## src/rtl/fifo_rd_pkg.sv

```systemverilog
// Shared definitions for the FIFO burst reader: FSM encoding and output buffer sizing.
// Latency: n/a (types and constants only).
// Backpressure: n/a.
package fifo_rd_pkg;

  localparam logic [1:0] ST_IDLE  = 2'd0;
  localparam logic [1:0] ST_READ  = 2'd1;
  localparam logic [1:0] ST_DRAIN = 2'd2;

  typedef enum logic [1:0] {
    IDLE  = ST_IDLE,
    READ  = ST_READ,
    DRAIN = ST_DRAIN
  } rd_state_t;

  localparam int BUF_DEPTH = 2;

  // True while the output buffer can take another word this cycle.
  function automatic logic buf_has_room(input logic [1:0] cnt);
    return int'(cnt) < BUF_DEPTH;
  endfunction

endpackage

```

## src/rtl/fifo_rd_skid_buf.sv

```systemverilog
// Two-entry in-order buffer between the FIFO pop side and the downstream stream.
// Latency: a word pushed at edge N is on head_dat after edge N when the buffer was empty.
// Backpressure: caller must not push when full; pop is ignored when empty.
module fifo_rd_skid_buf
  import fifo_rd_pkg::*;
#(
  parameter int DATA_WIDTH = 8
) (
  input  logic                  clk,
  input  logic                  rst,
  input  logic                  push,
  input  logic [DATA_WIDTH-1:0] push_dat,
  input  logic                  pop,
  output logic [DATA_WIDTH-1:0] head_dat,
  output logic                  head_vld,
  output logic [1:0]            cnt
);

  logic [DATA_WIDTH-1:0] ent0;
  logic [DATA_WIDTH-1:0] ent1;
  logic [1:0]            cnt_q;
  logic                  push_ok;
  logic                  pop_ok;

  assign push_ok  = push & buf_has_room(cnt_q);
  assign pop_ok   = pop & (cnt_q != 2'd0);
  assign head_dat = ent0;
  assign head_vld = (cnt_q != 2'd0);
  assign cnt      = cnt_q;

  // Entry 0 is always the head; entry 1 shifts down on a pop.
  always_ff @(posedge clk) begin
    if (rst) begin
      ent0  <= '0;
      ent1  <= '0;
      cnt_q <= 2'd0;
    end else begin
      case ({push_ok, pop_ok})
        2'b10: begin
          if (cnt_q == 2'd0) ent0 <= push_dat;
          else               ent1 <= push_dat;
          cnt_q <= cnt_q + 2'd1;
        end
        2'b01: begin
          ent0  <= ent1;
          cnt_q <= cnt_q - 2'd1;
        end
        2'b11: begin
          // Occupancy unchanged; the new word lands behind whatever remains.
          if (cnt_q == 2'd1) begin
            ent0 <= push_dat;
          end else begin
            ent0 <= ent1;
            ent1 <= push_dat;
          end
        end
        default: ;
      endcase
    end
  end

endmodule

```

## src/rtl/fifo_burst_reader.sv

```systemverilog
// Read-domain burst consumer: pops a programmed word count from a show-ahead FIFO into a 2-entry output buffer.
// Latency: word popped at edge N is on out_data after edge N; done pulses one cycle after the buffer empties in DRAIN.
// Backpressure: pops stop when the buffer holds 2 words; rinc has no path from out_ready. Optional checker: FIFO_RD_SEQ_CHECK_EN.
module fifo_burst_reader
  import fifo_rd_pkg::*;
#(
  parameter int DATA_WIDTH = 8,
  parameter int LEN_WIDTH  = 4
) (
  input  logic                  rclk,
  input  logic                  rrst,
  input  logic                  start,
  input  logic [LEN_WIDTH-1:0]  burst_len,
  input  logic                  abort,
  input  logic                  rempty,
  input  logic [DATA_WIDTH-1:0] rdata,
  output logic                  rinc,
  output logic [DATA_WIDTH-1:0] out_data,
  output logic                  out_valid,
  input  logic                  out_ready,
  output logic                  busy,
  output logic                  done,
  output logic [LEN_WIDTH-1:0]  word_cnt,
  output logic                  seq_err
);

  localparam logic [LEN_WIDTH-1:0] LEN_ONE = 1;

  rd_state_t            state;
  logic [LEN_WIDTH-1:0] remain;
  logic [1:0]           buf_cnt;
  logic                 out_pop;
  logic                 last_pop;

  assign rinc = (state == READ) & ~rempty & (remain != '0) & buf_has_room(buf_cnt) & ~abort;
  assign busy     = (state != IDLE);
  assign out_pop  = out_valid & out_ready;
  assign last_pop = rinc & (remain == LEN_ONE);

  fifo_rd_skid_buf #(
    .DATA_WIDTH(DATA_WIDTH)
  ) u_buf (
    .clk      (rclk),
    .rst      (rrst),
    .push     (rinc),
    .push_dat (rdata),
    .pop      (out_pop),
    .head_dat (out_data),
    .head_vld (out_valid),
    .cnt      (buf_cnt)
  );

  // Burst sequencing: latch length on start, count pops, drain the buffer, then pulse done.
  always_ff @(posedge rclk) begin
    if (rrst) begin
      state    <= IDLE;
      remain   <= '0;
      word_cnt <= '0;
      done     <= 1'b0;
    end else begin
      done <= 1'b0;
      case (state)
        IDLE: begin
          if (start) begin
            state    <= READ;
            remain   <= burst_len;
            word_cnt <= '0;
          end
        end
        READ: begin
          if (rinc) begin
            remain   <= remain - LEN_ONE;
            word_cnt <= word_cnt + LEN_ONE;
          end
          // rinc is already low under abort, so abort wins over a final pop.
          if (abort || (remain == '0) || last_pop) state <= DRAIN;
        end
        DRAIN: begin
          if (buf_cnt == 2'd0) begin
            state <= IDLE;
            done  <= 1'b1;
          end
        end
        default: state <= IDLE;
      endcase
    end
  end

`ifdef FIFO_RD_SEQ_CHECK_EN
  logic [DATA_WIDTH-1:0] seq_expect;
  logic                  seq_first;
  logic                  seq_err_q;

  // Each pop after the first of a burst must carry the previous word plus one.
  always_ff @(posedge rclk) begin
    if (rrst) begin
      seq_expect <= '0;
      seq_first  <= 1'b1;
      seq_err_q  <= 1'b0;
    end else if ((state == IDLE) && start) begin
      seq_first <= 1'b1;
      seq_err_q <= 1'b0;
    end else if (rinc) begin
      if (!seq_first && (rdata != seq_expect)) seq_err_q <= 1'b1;
      seq_expect <= rdata + 1'b1;
      seq_first  <= 1'b0;
    end
  end

  assign seq_err = seq_err_q;
`else
  assign seq_err = 1'b0;
`endif

endmodule

```

## config.mk

```make
export PLATFORM = ihp-sg13g2
export DESIGN_NAME = fifo_burst_reader
export DESIGN_NICKNAME = d
export VERILOG_FILES = /design/src/rtl/fifo_rd_pkg.sv /design/src/rtl/fifo_rd_skid_buf.sv /design/src/rtl/fifo_burst_reader.sv
export SDC_FILE = /design/constraint.sdc
export NUM_CORES = 1
export LEC_CHECK = 0
export ABC_AREA = 1
export CAP_MARGIN = 40
export CORE_MARGIN = 20
export CORE_UTILIZATION = 35
export CTS_CLUSTER_SIZE = 7
export DETAILED_ROUTE_END_ITERATION = 7
export DONT_BUFFER_PORTS = 1
export MAX_ROUTING_LAYER = Metal4
export PLACE_DENSITY = 0.5
export SYNTH_ARGS = -nofsm -noshare
export SYNTH_HDL_FRONTEND = slang
export SYNTH_SLANG_ARGS = --single-unit
```

## constraint.sdc

```tcl
create_clock -name rclk -period 1.6 [get_ports rclk]
set_input_delay 0.48 -clock rclk [delete_from_list [all_inputs] [get_ports rclk]]
set_output_delay 0.48 -clock rclk [all_outputs]
set_load 0.05 [all_outputs]
```

==> results of run 1 <==
-- cell type report --
cell class	instances	area (um^2)	area share
tie	30	218	0.0637
inverter	22	127	0.0372
multi-input combinational	163	1400	0.411
timing repair buffer	13	102	0.0297
clock buffer	9	131	0.0382
clock inverter	3	16.3	0.00478
sequential	29	1420	0.416
-- through the flow --
| stage | util | instance area (um^2) |
|---|---|---|
| after global placement | 0.404 | 3270 |
| after global routing | 0.422 | 3420 |
| final | 0.422 | 3420 |
| after CTS | 0.422 | 3420 |
| after detailed placement | 0.404 | 3270 |
| after floorplan | - | 3260 |
-- per-layer routing --
metal	wire length, um	track usage	share of wire
Metal3	2750	0.0863	0.51
Metal2	2660	0.107	0.49
Metal5	0	-	0
Metal4	9	0	0.0017
-- how the worst min path moves through the flow --
stage,from,end,slack (ns),cells past startpoint
after global placement,state[0],done,0.30,1
after global routing,rrst,remain[1],0.29,1
after CTS,rrst,remain[0],0.30,1
final,rrst,word_cnt[3],0.31,1
after floorplan,state[0],done,0.28,1
after detailed placement,remain[3],remain[3],0.30,2
-- power by group through the flow --
stage / Clock [uW] / Combinational (uW) / Sequential (uW)
2_1_floorplan: 0 / 114 / 1060
3_3_place_gp: 0 / 133 / 1060
3_5_place_dp: 0 / 132 / 1060
4_1_cts: 409 / 133 / 1050
5_1_grt: 445 / 154 / 1060
6_report: 393 / 132 / 1050
-- state kept, by name, summed over array words and instances (netlist names) --
| name | count |
|---|---|
| u_buf.ent1 | 8 |
| u_buf.head_dat | 8 |
| remain | 4 |
| word_cnt | 4 |
| state | 2 |
| u_buf.cnt | 2 |
| done | 1 |
-- cells by family after synthesis --
family,share of synthesized area
other,0.00476
AO/OA/AOI/OAI,0.0452
buffers and inverters,0.0696
XOR/XNOR,0.0143
AND/OR/NAND/NOR,0.401
flip-flops,0.466
-- placed cells by master, fill, tap and decap left out, types with 10 or more instances in the layout --
cell / n
nand3_1: 21
a21oi_1: 10
nor2_2: 11
buf_1: 12
buf_4: 10
nand2_1: 54
dfrbpq_1: 29
tiehi: 29
inv_1: 23
nor2_1: 29
==> results.yml, run 1 <==
clock_tree:
  cts.repair.resized: 0
  cts_tree: "built"
  cts_made_buffers: 9
  cts_hold_buf: 0
  cts.sinks: 29
  cts_root_buf: "buf_4"
  worst_skew_pair.late_latency_ns: 0.22
  ctsHtreeMaxLevel: 3
  clkSlewWorstSetupHoldPaths_ns: 0.04
  clockBufferDepth: 2
  postCtsSetupRepairBufs: 0
timing:
  drv_slew: 0
  setup_viol: 0
  drv_fanout: 0
  setup_tns_ns: 0
  maxSlewHeadroom: 0.893
  setup_ws_ns: 0.199
  worst_pin_slew_ns: 0.269
  max_freq_mhz: 714
  skew_ns: 0.00468
  finalCritPeriodShare: 0.876
  rsz0062_at_grt: "no"
  hold_ws_ns: 0.306
  post-route-min-period_ns: 1.40
  hold_viol: 0
placed_design:
  gp_congestion: 0.598
  io_buffers: 0
  dp_cells: 257
  place_ws_ns: 0.170
  dpl.hpwl_mm: 4.30
logic_synthesis:
  netlist_top_cells_count: "nand2_1, dfrbpq_1, nor2_1, nand3_1, inv_1"
  synthFlopType: "dfrbpq_1"
  synth_area_leaders: "dfrbpq_1, nand2_1, nor2_1"
  yosys.area.top_type_share: 0.466
  yosysMostFrequentCell: "nand2_1"
  netlist_area_um2: 3050
  yosysWarnings: 1
  syn_area_per_cell_um2: 13.7
  synth.ff_latch_count: 29
  synthesis.instances: 222
  ys_seq_area_frac: 0.466
  ys_types: 27
  yosys.area.top_type: "dfrbpq_1"
pwr:
  pwr-share-comb: 0.084
  power_switching_uw: 304
  power.density_nw_per_um2: 462
  p_clk_frac: 0.249
  ir_worst_vdd_uv: 3280
  finalPower_uw: 1580
  leakage_uw: 0.299
  internal-power_uw: 1270
  power.share.sequential: 0.667
  switching_share: 0.193
setup_path:
  crit_type: "reg2out"
  cp.depth: 5
  worstSetupStartpoint: "remain[0]"
  crit_path_end_kind: "output port"
  rr_startpoint: "remain[0]"
  required_ns: 1.12
  crit_chain: "nor2_2 > nand2_1 > nand2_1 > nor2b_1 > buf_4"
  slowest_delay_ns: 0.24
  worst_r2r_endpoint: "u_buf.head_dat[0]"
  cpLargestDelayFamily: "simple AND/OR/NAND/NOR gates"
  reg2reg_depth: 10
  cp-endpoint: "rinc"
  r2r_setup_slack_ns: 0.40
  cp_data_arrival_time_ns: 0.92
  path_buf_inv: 1
  path_common_cell: "nand2_1"
  critPathLaunchType: "flip-flop"
  slowest_stage: "dfrbpq_1"
  cp_max_fo: 5
floorplanning:
  taps: 0
  floorplan.initialDensity: 0.377
  core_area_um2: 8100
  die-width_um: 133
  rows: 23
  io-pin-count: 35
  die_area_um2: 17800
  chipHeight_um: 133
detailed_routing:
  drtAntennaViolNets: 0
  drc: 0
  wire_per_inst_um: 20.1
  drt_iter0_drc: 33
  num_vias: 1358
  finalWirelength_mm: 5.42
  firstDrtPassIters: 4
  routed_via_density: 5.05
cells_and_area:
  syn_to_final_growth_pct: 12.0
  drive_above_1_share: 0.115
  fin_cells: 269
  fill_cells: 532
  antenna_cells: 0
  nNetsFinal: 286
grt:
  grt_pass1_wl_mm: 8.93
  grt_pass1_vias: 1499
  grt.overflow.total: 0
  grt_use_total: 0.0666
  grt_max_degree: 12
  antenna_found_initial: 0
flow_run:
  cap_violations: 0
run_status:
  outcome: "complete, no violations"
min_path:
  hp-class: "in2reg"
Power figures use the tool's default switching activity.
==> inputs of run 2 (changes only) <==
ABC_AREA = unset   (was 1)
==> run 2 against run 1 <==
Clock-buffer cell count is the same. Largest power group unchanged. Combinational power shrank 35%. Area after synthesis shrank 2.9%. Design area shrank 4.0%. Total power shrank 4.9%. Critical path depth shrank 2. Global-route usage is essentially flat. Non-clock buffer count shrank 5. Highest routed layer unchanged.
==> results.yml, run 2 <==
run_status:
  outcome: "complete, no violations"
floorplanning:
  io-pin-count: 35
  floorplan.initialDensity: 0.372
  core_area_um2: 7970
  rows: 23
  taps: 0
  die_area_um2: 17400
  die-width_um: 132
  chipHeight_um: 132
logic_synthesis:
  ys_types: 27
  synth_area_leaders: "dfrbpq_1, nor3_1, nor2b_1"
  synthesis.instances: 184
  syn_area_per_cell_um2: 16.1
  yosysWarnings: 1
  synth.ff_latch_count: 29
  yosysMostFrequentCell: "dfrbpq_1"
  netlist_area_um2: 2960
  netlist_top_cells_count: "dfrbpq_1, nor3_1, nor2b_1, a21oi_1, o21ai_1"
  yosys.area.top_type_share: 0.480
  ys_seq_area_frac: 0.480
  yosys.area.top_type: "dfrbpq_1"
  synthFlopType: "dfrbpq_1"
timing:
  rsz0062_at_grt: "no"
  max_freq_mhz: 664
  finalCritPeriodShare: 0.941
  skew_ns: 0.00505
  post-route-min-period_ns: 1.51
  drv_slew: 0
  hold_viol: 0
  setup_viol: 0
  maxSlewHeadroom: 0.859
  worst_pin_slew_ns: 0.355
  setup_tns_ns: 0
  drv_fanout: 0
clock_tree:
  cts_root_buf: "buf_4"
  clkSlewWorstSetupHoldPaths_ns: 0.04
  cts.sinks: 29
  cts.repair.resized: 0
  cts_made_buffers: 9
  cts_tree: "built"
  clockBufferDepth: 2
  ctsHtreeMaxLevel: 3
  postCtsSetupRepairBufs: 0
  worst_skew_pair.late_latency_ns: 0.22
  cts_hold_buf: 0
cells_and_area:
  antenna_cells: 0
  drive_above_1_share: 0.0631
  syn_to_final_growth_pct: 10.8
  nNetsFinal: 239
  final_cell_mix: "dfrbpq_1, tiehi, nor3_1"
  fin_util: 0.412
  fill_cells: 518
grt:
  grt_max_degree: 28
  grt_pass1_vias: 1439
  antenna_found_initial: 0
  grt_pass1_wl_mm: 8.95
  grt_use_total: 0.0666
  grt.overflow.total: 0
pwr:
  power_switching_uw: 256
  ir_worst_vdd_uv: 4070
  p_clk_frac: 0.259
  pwr-share-comb: 0.057
  leakage_uw: 0.299
  power.share.sequential: 0.684
  internal-power_uw: 1240
  power.density_nw_per_um2: 457
  switching_share: 0.170
setup_path:
  crit_type: "reg2out"
  required_ns: 1.12
  slowest_stage: "nor4_2"
  crit_path_end_kind: "output port"
  critPathLaunchType: "flip-flop"
  r2r_setup_slack_ns: 0.31
  crit_chain: "nor4_2 > or4_1 > inv_8"
  cp_data_arrival_time_ns: 1.03
  reg2reg_depth: 6
  worst_r2r_endpoint: "u_buf.ent1[7]"
  slowest_delay_ns: 0.26
  cp_max_fo: 8
  rr_startpoint: "state[1]"
min_path:
  min_delay_worst_endpoint: "remain[1]"
  hp-class: "in2reg"
  whs_path_depth: 1
  min_from: "rrst"
detailed_routing:
  drtAntennaViolNets: 0
  metal2_length_mm: 2.73
  finalWirelength_mm: 5.64
  dr_wl_metal4_um: 141
  drc: 0
  wire_per_inst_um: 25.4
  drt_iter0_drc: 63
  firstDrtPassIters: 4
  num_vias: 1354
  routed_via_density: 6.10
  metal3_length_mm: 2.76
placed_design:
  gp_congestion: 0.597
  dpl.hpwl_mm: 4.44
  io_buffers: 0
flow_run:
  cap_violations: 0
==> run 2: cell type report <==
| cell class | count | area, um^2 | share of cell area |
|---|---|---|---|
| repair buffers | 8 | 65.3 | 0.0199 |
| flip-flops and latches | 29 | 1420 | 0.433 |
| multi-input cells | 134 | 1370 | 0.417 |
| tie cells | 30 | 218 | 0.0663 |
| inverters | 9 | 61.7 | 0.0188 |
| clock inverters | 3 | 16.3 | 0.00498 |
| clock buffers | 9 | 131 | 0.0398 |
==> run 2: worst max-delay path: cells and delay by family, from the launching register on <==
kind,cells,cell delay (ns)
buffers and inverters,1,0.08
flip-flops,1,0.21
AND/OR/NAND/NOR,2,0.52
==> run 2: metal layers <==
metal / part of all wire / up-vias / track usage
Metal5: 0 / - / -
Metal2: 0.48 / 610 / 0.111
Metal3: 0.49 / 25 / 0.0831
Metal4: 0.025 / 0 / 0
Metal1: - / 719 / -
==> run 2: how the worst max path moves through the flow <==
stage | startpoint | endpoint | slack, ns | depth (start not counted)
after floorplan | rempty | rinc | 0.23 | 4
after global placement | rempty | u_buf.ent1[0] | 0.12 | 6
after detailed placement | rempty | u_buf.ent1[7] | 0.10 | 6
after CTS | remain[0] | rinc | 0.02 | 3
after global routing | remain[0] | rinc | 0.01 | 3
final | remain[0] | rinc | 0.09 | 3
==> run 2: cell families (layout without fill, tap and decap cells) <==
logic type      after synthesis  in the layout  share of synthesized area
mux                           8              8                     0.0490
buf+inv                      19             29                     0.0533
other cells                   2             30                    0.00490
simple gates                 94             94                      0.313
flops                        29             29                      0.480
compound gates               32             32                      0.100
==> run 2: metrics by stage <==
step	hold slack [ns]	power [uW]	area [um^2]	instances	setup slack, ns
2_1_floorplan	0.286	1110	3170	212	0.228
3_3_place_gp	0.308	1120	3120	208	0.119
3_5_place_dp	0.322	1120	3120	208	0.102
4_1_cts	0.312	1510	3270	220	0.0221
5_1_grt	0.302	1550	3280	222	0.0136
6_report	0.312	1500	3280	222	0.0945
==> run 2: power by group through the flow <==
stage	Combinational, uW	Sequential (uW)	Clock [uW]
2_1_floorplan	76.8	1030	0
3_3_place_gp	83.6	1040	0
3_5_place_dp	84.1	1040	0
4_1_cts	84.7	1030	401
5_1_grt	97.0	1030	430
6_report	86.2	1030	388
==> inputs of run 3 (changes only) <==
CORE_MARGIN = 24   (was 20)
==> run 3 against run 2 <==
Cell count is 0.45% higher. Design area is 0.22% higher. Total power is 0.46% higher. Global-route usage is 0.46 points lower. Via count is 0.59% higher. Sequential cell count stayed put. Sequential power hardly changed. Routed wire length is 6.7% higher. Clock-buffer cell count stayed put. Clock skew is 0.0017 ns higher. Worst hold slack better by 0.00054 ns. Core utilization is 0.091 points higher. Critical endpoint unchanged. Largest cell class unchanged.
==> results.yml, run 3 (same netlist as run 2, synthesis figures left out) <==
setup_path:
  critPathLaunchType: "flip-flop"
  required_ns: 1.12
  cpLargestDelayFamily: "simple AND/OR/NAND/NOR gates"
  slowest_delay_ns: 0.30
  crit_chain: "nand2b_2 > or4_1 > inv_8"
  cp_data_arrival_time_ns: 0.98
  path_buf_inv: 1
  cp_max_fo: 8
  crit_type: "reg2out"
  slowest_stage: "or4_1"
  crit_path_end_kind: "output port"
timing:
  maxSlewHeadroom: 0.863
  hold_viol: 0
  finalCritPeriodShare: 0.909
  setup_ws_ns: 0.145
  post-route-min-period_ns: 1.46
  skew_ns: 0.00678
  drv_slew: 0
  rsz0062_at_grt: "no"
  worst_pin_slew_ns: 0.343
  drv_fanout: 0
  setup_tns_ns: 0
  setup_viol: 0
  max_freq_mhz: 687
clock_tree:
  clockBufferDepth: 2
  cts.repair.resized: 0
  ctsHtreeMaxLevel: 3
  cts.sinks: 29
  clkSlewWorstSetupHoldPaths_ns: 0.04
  cts_made_buffers: 9
  worst_skew_pair.late_latency_ns: 0.22
  cts_hold_buf: 0
  cts_root_buf: "buf_4"
  cts_tree: "built"
flow_run:
  cap_violations: 0
cells_and_area:
  final_cell_mix: "dfrbpq_1, tiehi, nor3_1"
  syn_to_final_growth_pct: 11.0
  antenna_cells: 0
  nNetsFinal: 240
  fill_cells: 523
  drive_above_1_share: 0.0628
detailed_routing:
  finalWirelength_mm: 6.02
  dr_wl_metal4_um: 91
  firstDrtPassIters: 4
  drt_iter0_drc: 33
  drc: 0
  metal2_length_mm: 2.97
  routed_via_density: 6.11
  wire_per_inst_um: 27.0
  drtAntennaViolNets: 0
  num_vias: 1362
  metal3_length_mm: 2.95
grt:
  grt.overflow.total: 0
  antenna_found_initial: 0
  grt_pass1_wl_mm: 9.35
  grt_use_total: 0.0619
  grt_max_degree: 28
  grt_pass1_vias: 1494
floorplanning:
  io-pin-count: 35
  core_area_um2: 7970
  taps: 0
  rows: 23
  floorplan.initialDensity: 0.372
  chipHeight_um: 140
  die_area_um2: 19600
  die-width_um: 140
run_status:
  outcome: "complete, no violations"
pwr:
  power.density_nw_per_um2: 458
  finalPower_uw: 1510
  leakage_uw: 0.297
  ir_worst_vdd_uv: 3420
placed_design:
  io_buffers: 0
  place_ws_ns: 0.104
  dpl.hpwl_mm: 4.72
  gp_congestion: 0.595
min_path:
  hp-class: "in2reg"
==> run 3: changes by cell type in the layout (fill, tap and decap cells not counted) <==
cell,delta
buf_1,+1
==> run 3: layer usage <==
layer	vias to the layer above	track usage	part of all wire
Metal1	723	-	-
Metal2	619	0.0995	0.49
Metal4	0	0	0.015
Metal5	-	-	0
Metal3	20	0.0805	0.49
==> run 3: final timing paths <==
path	to	start	depth (start not counted)	slack, ns
min	remain[0]	rrst	1	0.31
min reg2reg	done	state[1]	2	0.32
max	rinc	state[1]	3	0.14
max reg2reg	u_buf.head_dat[4]	u_buf.cnt[1]	5	0.30
==> run 3: power by group <==
group,internal (uW),switching [uW]
combinational,33.5,58.9
clock,211,178
sequential,1000,23.7
==> run 3: stage by stage <==
| stage | utilization | area (um^2) | hold WS [ns] | cells |
|---|---|---|---|---|
| 2_1_floorplan | - | 3170 | 0.286 | 212 |
| 6_report | 0.413 | 3290 | 0.313 | 223 |
| 3_3_place_gp | 0.392 | 3120 | 0.306 | 208 |
| 4_1_cts | 0.411 | 3270 | 0.308 | 221 |
| 5_1_grt | 0.413 | 3290 | 0.290 | 223 |
| 3_5_place_dp | 0.392 | 3120 | 0.310 | 208 |
==> run 3: layout make-up <==
cell class | instances | area [um^2] | area share
tie cells | 30 | 218 | 0.0662
clock inverters | 3 | 16.3 | 0.00496
repair buffers | 9 | 72.6 | 0.0221
clock buffers | 9 | 131 | 0.0397
inverters | 9 | 61.7 | 0.0188
multi-input cells | 134 | 1370 | 0.416
flip-flops and latches | 29 | 1420 | 0.432
==> run 3: what timing repair did <==
action	4_1_cts	5_1_grt
endpoints found under the setup margin	1	1
pin swaps	1	2
gates cloned	0	0
setup buffers	1	2
